[src/rtl/fwd_hazard_ctrl.sv]
// rtl/fwd_hazard_ctrl.sv - EX-stage forwarding selects, load-use stall and branch flush control
// Shadows rd/regwrite/memread of in-flight instructions to steer the EX operand muxes.

module fwd_hazard_ctrl #(
  parameter int REG_AW = 5,
  parameter int CNT_W  = 32
) (
  input  logic              clk,
  input  logic              reset,
  input  logic              id_valid,
  input  logic [REG_AW-1:0] id_rs1,
  input  logic [REG_AW-1:0] id_rs2,
  input  logic              id_use_rs1,
  input  logic              id_use_rs2,
  input  logic [REG_AW-1:0] id_rd,
  input  logic              id_regwrite,
  input  logic              id_memread,
  input  logic              ex_branch_taken,
  output logic [1:0]        fwd_a,
  output logic [1:0]        fwd_b,
  output logic              stall_if_id,
  output logic              bubble_id_ex,
  output logic              flush_if_id,
  output logic [CNT_W-1:0]  stall_count
);

  typedef struct packed {
    logic              valid;
    logic [REG_AW-1:0] rs1;
    logic [REG_AW-1:0] rs2;
    logic              use_rs1;
    logic              use_rs2;
    logic [REG_AW-1:0] rd;
    logic              regwrite;
    logic              memread;
  } stage_t;

  stage_t ex_q, ex_d, mem_q, mem_d, wb_q, wb_d;
  logic [CNT_W-1:0] cnt_q, cnt_d;
  logic luh;

  // A load in EX/MEM has no result yet, so it must not be selected from that stage.
  function automatic logic [1:0] fwd_sel(input logic [REG_AW-1:0] rs, input logic use_rs,
                                         input stage_t m, input stage_t w);
    logic [1:0] sel;
    sel = 2'b00;
    if (use_rs && m.regwrite && (m.rd != '0) && (m.rd == rs) && !m.memread)
      sel = 2'b10;
    else if (w.regwrite && (w.rd != '0) && (w.rd == rs))
      sel = 2'b01;
    return sel;
  endfunction

  always_comb begin
    luh = ex_q.memread && (ex_q.rd != '0) && id_valid &&
          ((id_use_rs1 && (id_rs1 == ex_q.rd)) || (id_use_rs2 && (id_rs2 == ex_q.rd)));
    flush_if_id  = ex_branch_taken && !reset;
    stall_if_id  = luh && !flush_if_id && !reset;
    bubble_id_ex = flush_if_id || stall_if_id;
    fwd_a = reset ? 2'b00 : fwd_sel(ex_q.rs1, ex_q.use_rs1, mem_q, wb_q);
    fwd_b = reset ? 2'b00 : fwd_sel(ex_q.rs2, ex_q.use_rs2, mem_q, wb_q);

    ex_d = '0;
    if (id_valid && !bubble_id_ex) begin
      ex_d.valid    = 1'b1;
      ex_d.rs1      = id_rs1;
      ex_d.rs2      = id_rs2;
      ex_d.use_rs1  = id_use_rs1;
      ex_d.use_rs2  = id_use_rs2;
      ex_d.rd       = id_rd;
      ex_d.regwrite = id_regwrite;
      ex_d.memread  = id_memread;
    end
    mem_d = ex_q;
    wb_d  = mem_q;

    cnt_d = cnt_q;
    if (stall_if_id && (cnt_q != {CNT_W{1'b1}}))
      cnt_d = cnt_q + 1'b1;
  end

  assign stall_count = cnt_q;

  always_ff @(posedge clk or posedge reset) begin
    if (reset) begin
      ex_q  <= '0;
      mem_q <= '0;
      wb_q  <= '0;
      cnt_q <= '0;
    end else begin
      ex_q  <= ex_d;
      mem_q <= mem_d;
      wb_q  <= wb_d;
      cnt_q <= cnt_d;
    end
  end

endmodule

[config.mk]
export PLATFORM = ihp-sg13g2
export DESIGN_NAME = fwd_hazard_ctrl
export DESIGN_NICKNAME = d
export VERILOG_FILES = /design/src/rtl/fwd_hazard_ctrl.sv
export SDC_FILE = /design/constraint.sdc
export NUM_CORES = 1
export LEC_CHECK = 0
export BUFFER_PORTS_ARGS = -buffer_cell sg13g2_buf_2
export CORE_ASPECT_RATIO = 0.5
export CORE_UTILIZATION = 30
export DETAILED_ROUTE_END_ITERATION = 8
export PLACE_DENSITY_LB_ADDON = 0.25
export SLEW_MARGIN = 10
export SYNTH_ARGS = -nofsm -noshare
export SYNTH_HDL_FRONTEND = slang
export SYNTH_SLANG_ARGS = --single-unit
[constraint.sdc]
create_clock -name clk -period 5.9 [get_ports clk]
set_input_delay 1.18 -clock clk [delete_from_list [all_inputs] [get_ports clk]]
set_output_delay 1.18 -clock clk [all_outputs]
set_load 0.01 [all_outputs]
**Word level (Yosys, flattened, before mapping)**

Cells that the tools add are included.

- Output and inout bits: 39
- Logic and storage cells: 58
- Input port bits: 23
- Register bits: 64

- $add $sub $neg: 1
- Mux-type cells: 7
- Reduce and logical (&&, ||, !) cells: 30
- Eq/ne operators: 7

Operators with widths:

| cell | number |
|---|---|
| adder 32 x 1 -> 32 bit (second input constant) | 1 |
| inequality test 32 bit (second input constant) | 1 |
| == test 5 bit | 6 |
| logical AND 1 bit | 21 |
| two-way mux 19 bit | 1 |
| nonzero test 5 bit | 3 |
| two-way mux 2 bit | 4 |
| zero test 1 bit | 4 |
| logical OR 1 bit | 2 |
| two-way mux 1 bit | 2 |

**Depth between registers and ports, before layout**

Gate-level depths: netlist of run 1.

- Word-level depth: 10
- Depth in mapped cells: 9
- Mapped depth without buffers: 7

**Worst setup path before layout of run 1**

Ideal clock, no wire load.

- Kind: input to output
- From: input reset
- To: output fwd_a[0]
- Data arrival time: 2.816 ns
- Required time: 4.720 ns
- Cell stages on the path: 4
- Slack: 1.904 ns
- Path buffers: 0
- Cells stage by stage: inv_1 -> nand3_1 -> or4_1 -> nor4_1

- Longest elaborated chain between the ends: 1

RTL lines:

| item | line | text |
|---|---|---|
| start, declared | 9 | `input logic reset,` |
| two-way mux 2 bit | 60 | `fwd_a = reset ? 2'b00 : fwd_sel(ex_q.rs1, ex_q.use_rs1, mem_q, wb_q);` |
| end, declared | 19 | `output logic [1:0] fwd_a,` |

Every way passes these cells.

**Worst setup path after layout of run 1**

- From: input id_rs2[3]
- To: output stall_if_id

- Longest elaborated chain between the ends: 6

RTL lines:

| item | line | text |
|---|---|---|
| start, declared | 12 | `input logic [REG_AW-1:0] id_rs2,` |
| == test 5 bit | 56 | `((id_use_rs1 && (id_rs1 == ex_q.rd)) \|\| (id_use_rs2 && (id_rs2 == ex_q.rd)));` |
| logical AND 1 bit | 56 |  |
| logical OR 1 bit | 56 |  |
| logical AND 1 bit | 55 | `luh = ex_q.memread && (ex_q.rd != '0) && id_valid &&` |
| logical AND 1 bit (2 in series) | 58 | `stall_if_id = luh && !flush_if_id && !reset;` |
| end, declared | 21 | `output logic stall_if_id,` |

Every way passes these cells.

==> flow_metrics.env, run 1 <==
export IMPL_status="complete, but fails checks"
export IMPL_io_pins=62
export IMPL_p_int_mw=1.01
export IMPL_min_period_ns=3.35
export IMPL_drv_fanout=1
export IMPL_syn_area_sq_um=5360
export IMPL_cp_start_kind="primary input"
export IMPL_cts_sinks=64
export IMPL_rows=24
export IMPL_clkTransAtPathRegs_ns=0.03
export IMPL_crit_arrival_ns=2.17
export IMPL_grt_pass1_wl_microns=16100
export IMPL_root_buffer="buf_8"
export IMPL_cts_max_level=4
export IMPL_finalHoldViolCount=0
export IMPL_p_sw_mw=0.176
export IMPL_drive_above_1_share=0.229
export IMPL_viasPerCell=5.97
export IMPL_post_route_util=0.394
export IMPL_place_congestion=0.477
export IMPL_ant_nets=0
export IMPL_worstPathMaxFanout=8
export IMPL_p_leak_nw=694
export IMPL_start_util=0.313
export IMPL_die_height_microns=130
export IMPL_grt_usage=0.0509
export IMPL_die_area_sq_um=29000
export IMPL_cts_repair_resized=0
export IMPL_yosysTopAreaCellShare=0.585
export IMPL_comb_power_share=0.028
export IMPL_synth_nets=288
export IMPL_critical_path_class="in2out"
export IMPL_worstMarginPinSlew_ns=0.550
export IMPL_clk_path_buf_depth=2
export IMPL_setup_tns_ns=0
export IMPL_seq_area_frac_synth=0.585
export IMPL_antenna_found_initial=0
export IMPL_post_dp_hpwl_microns=8260
export IMPL_synth_top_area_cell="dfrbpq_1"
export IMPL_nFillCells=1036
export IMPL_ys_warn_count=1
export IMPL_synth_seq_cells=64
export IMPL_setup_viol=0
export IMPL_seqPwrFrac=0.503
export IMPL_fin_skew_ns=0.00404
export IMPL_cp_required_ns=4.72
export IMPL_avgSynthCellArea_sq_um=20.2
export IMPL_globalRouteOverflowTotal=0
export IMPL_die_x_microns=224
export IMPL_post_cts_setup_buffer_count=0
export IMPL_fin_crit_sh=0.567
export IMPL_clk_latency_ns=0.29
export IMPL_ir_worst_vdd_mv=1.67
export IMPL_drv_cap=0
export IMPL_min_path_type="reg2reg"
export IMPL_yosys_most_used_dff="dfrbpq_1"
export IMPL_max_freq_mhz=299
export IMPL_synth_most_common_cell="dfrbpq_1"
export IMPL_synth_cells=265
export IMPL_synth_common_cells="64 x dfrbpq_1, 36 x xor2_1, 25 x and2_1, 21 x xnor2_1, 20 x nor4_1"
export IMPL_dr_wl_metal4_microns=140
export IMPL_final_nets=378
export IMPL_port_buffers=61
export IMPL_violations="fanout limit"
export IMPL_route_metal3_wl_microns=4180
export IMPL_clockPowerShare=0.468
export IMPL_grt_max_degree=17
export IMPL_synth_area_leaders="dfrbpq_1 58%, xor2_1 9.7%, xnor2_1 5.7%"
export IMPL_max_slew_margin=0.780
export IMPL_tap_cells=0
export IMPL_first_global_vias=2294
export IMPL_drt_iter0_drc=81
export IMPL_power_density_nw_per_um2=177
export IMPL_wire_per_inst_microns=29.3
export IMPL_insertedDiodeCount=0
export IMPL_end_kind="primary output"
export IMPL_finalWirelength_microns=10300
export IMPL_cts_buffers=17
export IMPL_drt_metal2_wl_microns=6020
export IMPL_rsz0062_at_grt="false"
export IMPL_cts_tree="built"
export IMPL_via_count=2108
export IMPL_swShare=0.148
export IMPL_routed_top_layer="Metal4"
export IMPL_drtPass1Iterations=4
export IMPL_drc_errors=0
export IMPL_drv_slew=0
export IMPL_hold_buffers=0
export IMPL_areaGrowthSynthToFinish_pct=25.6
export IMPL_core_area_sq_um=17100
export IMPL_yosysUniqueCellTypes=27
[state kept, by name, indices dropped and copies added, names as in the netlist]
| register | cells |
|---|---|
| stall_count | 32 |
| wb_q | 6 |
| mem_q | 7 |
| ex_q | 19 |
[stage by stage]
step	power [mW]	std cells	hold slack (ns)	instance area (sq um)	worst slack (ns)
after floorplan	0.624	265	0.184	5360	1.90
after global placement	0.638	336	0.185	5990	2.58
after detailed placement	0.638	336	0.191	5990	2.53
after CTS	1.20	353	0.192	6740	2.52
after global routing	1.22	353	0.194	6740	2.44
final	1.19	353	0.196	6740	2.55
[cells by family (layout without fill, tap and decap cells)]
family / after synthesis / count (layout) / synth area share
AO/OA/AOI/OAI: 5 / 5 / 0.00879
multiplexers: 3 / 3 / 0.0101
AND/OR/NAND/NOR: 118 / 118 / 0.222
flip-flops: 64 / 64 / 0.585
XOR/XNOR: 57 / 57 / 0.154
buffers and inverters: 18 / 106 / 0.0200
[area by class of cell]
type | instances | area, sq um | share of cell area
clock buffers | 17 | 749 | 0.111
inverters | 13 | 70.8 | 0.0105
multi-input cells | 183 | 2120 | 0.315
flip-flops and latches | 64 | 3140 | 0.465
repair buffers | 76 | 662 | 0.0983
[worst max-delay path: stages]
cell and delay [ns]:
buf_2 0.07, xor2_1 0.11, nor4_1 0.18, a22oi_1 0.20, or2_1 0.24, inv_1 0.08, buf_2 0.10
[power by group through the flow]
stage / Combinational (mW) / Sequential [mW] / Clock [mW]
after detailed placement: 0.0340 / 0.604 / 0
final: 0.0336 / 0.599 / 0.557
after global routing: 0.0379 / 0.600 / 0.586
after floorplan: 0.0207 / 0.603 / 0
after global placement: 0.0338 / 0.604 / 0
after CTS: 0.0341 / 0.599 / 0.566
[path summary, 6_finish.rpt]
kind / from / cells after the start / endpoint / slack [ns]
max: id_rs2[3] / 7 / stall_if_id / 2.55
min: ex_q[1] / 0 / mem_q[1] / 0.20
max reg2reg: stall_count[1] / 5 / stall_count[10] / 4.14
min reg2reg: ex_q[1] / 0 / mem_q[1] / 0.20
max in group asynchronous: reset / 5 / stall_count[10] / 3.91
min in group asynchronous: reset / 2 / ex_q[14] / 1.24
[metal layers]
metal,up-vias,track usage
Metal5,-,0
Metal4,0,0
Metal3,29,0.0764
Metal2,941,0.136
Metal1,1138,-
[cell usage in the layout, fill, tap and decap left out, drive strengths merged, types with 6 or more instances in the layout]
master	count
nand4	12
nand3	9
xnor2	21
and2	25
nand2	14
nor3	8
dfrbpq	64
inv	13
buf	93
nor4	21
xor2	36
and4	6
(Power assumes the default switching activity.)
==> run 2: changes to the inputs <==
==> constraint.sdc (replaced) <==
create_clock -name clk -period 3.1 [get_ports clk]
set_input_delay 0.62 -clock clk [delete_from_list [all_inputs] [get_ports clk]]
set_output_delay 0.62 -clock clk [all_outputs]
set_load 0.01 [all_outputs]
==> flow_metrics.env, run 2 (same netlist as run 1, synthesis figures left out) <==
export IMPL_status="complete, but fails checks"
export IMPL_violations="fanout limit"
export IMPL_die_area_sq_um=29000
export IMPL_post_cts_setup_buffer_count=0
export IMPL_end_kind="primary output"
export IMPL_start_util=0.313
export IMPL_cts_repair_resized=0
export IMPL_mostFrequentLayoutCells="64 x dfrbpq_1, 61 x buf_2, 36 x xor2_1"
export IMPL_critical_path_class="in2out"
export IMPL_place_congestion=0.480
export IMPL_dp_slack_ns=0.851
export IMPL_drt_iter0_drc=91
export IMPL_drc_errors=0
export IMPL_max_freq_mhz=451
export IMPL_min_period_ns=2.22
export IMPL_drv_cap=0
export IMPL_power_density_nw_per_um2=336
export IMPL_reg2regPathDepth=5
export IMPL_die_height_microns=130
export IMPL_via_count=2168
export IMPL_tap_cells=0
export IMPL_first_global_vias=2325
export IMPL_core_area_sq_um=17100
export IMPL_root_buffer="buf_8"
export IMPL_globalRouteOverflowTotal=0
export IMPL_antenna_found_initial=0
export IMPL_cp_required_ns=2.48
export IMPL_hold_depth=0
export IMPL_cp_start_kind="primary input"
export IMPL_ir_worst_vdd_mv=3.46
export IMPL_grt_pass1_wl_microns=16200
export IMPL_path_cells="buf_2 > xor2_1 > nor4_1 > a22oi_1 > or2_1 > inv_1 > buf_2"
export IMPL_cp_slowest_cell="or2_1"
export IMPL_rsz0062_at_grt="false"
export IMPL_place_area_sq_um=5990
export IMPL_finalInstanceArea_sq_um=6740
export IMPL_insertedDiodeCount=0
export IMPL_rr_endpoint="stall_count[10]"
export IMPL_grt_usage=0.0512
export IMPL_r2r_setup_slack_ns=1.34
export IMPL_drv_fanout=1
export IMPL_crit_arrival_ns=1.60
export IMPL_hold_start="ex_q[1]"
export IMPL_clk_path_buf_depth=2
export IMPL_io_pins=62
export IMPL_setup_tns_ns=0
export IMPL_cts_sinks=64
export IMPL_p_leak_nw=693
export IMPL_largest_reg_flops=32
export IMPL_clk_latency_ns=0.30
export IMPL_setup_viol=0
export IMPL_path_buf_inv=3
export IMPL_worstPathMaxFanout=8
export IMPL_viasPerCell=6.14
export IMPL_fin_crit_sh=0.715
export IMPL_die_x_microns=224
export IMPL_cts_tree="built"
export IMPL_max_slew_margin=0.784
export IMPL_finalHoldViolCount=0
export IMPL_finalWirelength_microns=10500
export IMPL_clkTransAtPathRegs_ns=0.03
export IMPL_hold_slack_ns=0.193
export IMPL_hold_buffers=0
export IMPL_timing_final_ws_setup_ns=0.882
export IMPL_min_path_type="reg2reg"
export IMPL_critPathMostFrequentCell="buf_2"
export IMPL_ant_nets=0
export IMPL_drive_above_1_share=0.229
export IMPL_crit_reg2reg_launch="stall_count[1]"
export IMPL_post_route_util=0.394
export IMPL_grt_max_degree=17
export IMPL_worstMarginPinSlew_ns=0.543
export IMPL_final_nets=378
export IMPL_cts_buffers=17
export IMPL_areaGrowthSynthToFinish_pct=25.6
export IMPL_cts_max_level=4
export IMPL_hold_end="mem_q[1]"
export IMPL_max_stage_delay_ns=0.24
export IMPL_final_common_cell="dfrbpq_1"
export IMPL_cpLargestDelayFamily="simple AND/OR/NAND/NOR gates"
export IMPL_drv_slew=0
export IMPL_drtPass1Iterations=4
export IMPL_post_dp_hpwl_microns=8260
export IMPL_fin_skew_ns=0.0127
export IMPL_multi_input_area_sq_um=2120
export IMPL_rows=24
export IMPL_wire_per_inst_microns=29.6
export IMPL_seqCellArea_sq_um=3140
export IMPL_nFillCells=1038
export IMPL_port_buffers=61
## run 2: worst register-to-register path: stages, from the launching register on
cell      delay (ns)
dfrbpq_1        0.22
nand4_1         0.36
or3_2           0.27
nor4_1          0.43
nand4_1         0.24
xnor2_1         0.12
## run 2: worst max-delay path by stage
stage | start | to | slack (ns) | cells after the start
2_1_floorplan | reset | fwd_a[0] | 0.22 | 4
4_1_cts | id_rs2[3] | stall_if_id | 0.85 | 7
5_1_grt | id_rs2[3] | stall_if_id | 0.77 | 7
3_5_place_dp | id_rs2[3] | stall_if_id | 0.85 | 7
6_report | id_rs2[3] | stall_if_id | 0.88 | 7
3_3_place_gp | id_rs2[3] | stall_if_id | 0.89 | 7
## run 2: final cells by class
| cell class | instances | share of cell area |
|---|---|---|
| flip-flops and latches | 64 | 0.465 |
| repair buffers | 76 | 0.0983 |
| multi-input cells | 183 | 0.315 |
| clock buffers | 17 | 0.111 |
| inverters | 13 | 0.0105 |
## run 2: report_power, final
group	switching, mW	internal (mW)	total [mW]
Sequential	0.0124	1.13	1.14
Clock	0.292	0.770	1.06
Combinational	0.0315	0.0320	0.0636
Total	0.336	1.93	2.27
## run 2: layer usage
layer   part of all wire  up-vias  wire length [microns]  global-route usage
Metal1                 -     1145                      -                   -
Metal2              0.58      986                   6030               0.140
Metal3              0.40       37                   4230              0.0737
Metal4             0.018        0                    190            0.000807
Metal5                 0        -                      0                   0
## run 2: through the flow
step	instances	power (mW)
final	353	2.27
after CTS	353	2.29
after floorplan	265	1.19
after detailed placement	336	1.21
after global placement	336	1.21
after global routing	353	2.34
==> run 3: changes to the inputs <==
==> constraint.sdc (replaced) <==
create_clock -name clk -period 1.8 [get_ports clk]
set_input_delay 0.36 -clock clk [delete_from_list [all_inputs] [get_ports clk]]
set_output_delay 0.36 -clock clk [all_outputs]
set_load 0.01 [all_outputs]
==> flow_metrics.env, run 3 (same netlist as run 1, synthesis figures left out) <==
export IMPL_status="complete, but fails checks"
export IMPL_violations="fanout limit"
export IMPL_place_inst=340
export IMPL_rows=24
export IMPL_cp_required_ns=1.44
export IMPL_via_count=2191
export IMPL_critical_path_class="reg2out"
export IMPL_hold_buffers=0
export IMPL_drt_iter0_drc=109
export IMPL_cts_max_level=4
export IMPL_nFillCells=1046
export IMPL_max_slew_margin=0.903
export IMPL_place_congestion=0.490
export IMPL_fin_crit_sh=0.924
export IMPL_grt_max_degree=17
export IMPL_areaGrowthSynthToFinish_pct=26.7
export IMPL_ir_worst_vdd_mv=6.24
export IMPL_drive_above_1_share=0.242
export IMPL_dr_wl_metal4_microns=54
export IMPL_viasPerCell=6.10
export IMPL_end_kind="primary output"
export IMPL_min_path_type="reg2reg"
export IMPL_grt_usage=0.0506
export IMPL_drc_errors=0
export IMPL_cp_start_kind="flop"
export IMPL_clk_path_buf_depth=2
export IMPL_wire_per_inst_microns=28.8
export IMPL_rsz0062_at_grt="false"
export IMPL_final_common_cell="buf_2"
export IMPL_setup_tns_ns=0
export IMPL_grt_pass1_wl_microns=15900
export IMPL_antenna_found_initial=0
export IMPL_drv_fanout=1
export IMPL_die_area_sq_um=29000
export IMPL_max_freq_mhz=601
export IMPL_drv_cap=0
export IMPL_crit_reg2reg_launch="stall_count[0]"
export IMPL_cts_buffers=17
export IMPL_finalHoldViolCount=0
export IMPL_largest_reg_flops=32
export IMPL_setup_worst_path_start="ex_q[2]"
export IMPL_clkTransAtPathRegs_ns=0.03
export IMPL_worstMarginPinSlew_ns=0.244
export IMPL_setup_viol=0
export IMPL_finalInstanceArea_sq_um=6800
export IMPL_worstPathMaxFanout=5
export IMPL_timing_final_ws_setup_ns=0.137
export IMPL_io_pins=62
export IMPL_globalRouteOverflowTotal=0
export IMPL_hold_start="ex_q[1]"
export IMPL_first_global_vias=2312
export IMPL_p_leak_nw=689
export IMPL_core_area_sq_um=17100
export IMPL_tap_cells=0
export IMPL_cts_tree="built"
export IMPL_routed_top_layer="Metal4"
export IMPL_crit_arrival_ns=1.30
export IMPL_root_buffer="buf_8"
export IMPL_final_nets=384
export IMPL_min_period_ns=1.66
export IMPL_finalNonFillerCells=359
export IMPL_power_density_nw_per_um2=572
export IMPL_cts_sinks=64
export IMPL_post_dp_hpwl_microns=8120
export IMPL_mostFrequentLayoutCells="65 x buf_2, 64 x dfrbpq_1, 36 x xor2_1"
export IMPL_start_util=0.313
export IMPL_die_height_microns=130
export IMPL_dp_slack_ns=0.0553
export IMPL_die_x_microns=224
export IMPL_drv_slew=0
export IMPL_drt_metal2_wl_microns=5930
export IMPL_finalWirelength_microns=10300
export IMPL_power_mw=3.89
export IMPL_ant_nets=0
export IMPL_route_metal3_wl_microns=4350
export IMPL_clk_latency_ns=0.29
export IMPL_port_buffers=61
export IMPL_fin_skew_ns=0.00802
export IMPL_drtPass1Iterations=4
export IMPL_place_area_sq_um=6030
export IMPL_insertedDiodeCount=0
[run 3: cell count changes in the layout (fill, tap and decap cells not counted)]
cell | previous run | this run
buf_2 | 61 | 65
buf_1 | 15 | 17
inv_1 | 13 | 12
inv_4 | 0 | 1
or2_1 | 2 | 1
or2_2 | 0 | 1
[run 3: critical path: stages, from the launching register on]
cell and delay, ns:
dfrbpq_1 0.21, xor2_1 0.12, nor4_1 0.17, a22oi_1 0.14
or2_2 0.19, inv_1 0.07, buf_2 0.10
[run 3: power breakdown]
part | switching, mW | internal, mW
Clock | 0.486 | 1.33
Combinational | 0.0560 | 0.0562
Sequential | 0.0215 | 1.94
[run 3: final cells by class]
type                    count  area (sq um)  share of cell area
flip-flops and latches     64          3140               0.461
multi-input cells         183          2120               0.312
clock buffers              17           749               0.110
repair buffers             82           713               0.105
inverters                  13          76.2              0.0112
[run 3: repair_timing]
item	CTS	global route
resized for setup	0	1
setup buffers	0	2
endpoints found under the hold margin	0	0
endpoints found under the setup margin	0	2
[run 3: worst paths after layout]
check	endpoint	slack, ns	depth (start not counted)
max	stall_if_id	0.14	6
min	mem_q[1]	0.19	0
max reg2reg	stall_count[30]	0.19	7
min reg2reg	mem_q[1]	0.19	0
max in group asynchronous	stall_count[17]	0.64	6
min in group asynchronous	ex_q[2]	0.30	2
[run 3: through the flow]
step	hold WS (ns)	utilization
2_1_floorplan	0.184	-
6_report	0.192	0.397
4_1_cts	0.191	0.396
3_3_place_gp	0.186	0.352
5_1_grt	0.178	0.397
3_5_place_dp	0.186	0.352
[run 3: metal layers]
layer / vias to the layer above / GRT usage
Metal5: - / 0
Metal4: 0 / 0
Metal3: 20 / 0.0766
Metal2: 1014 / 0.134
Metal1: 1157 / -
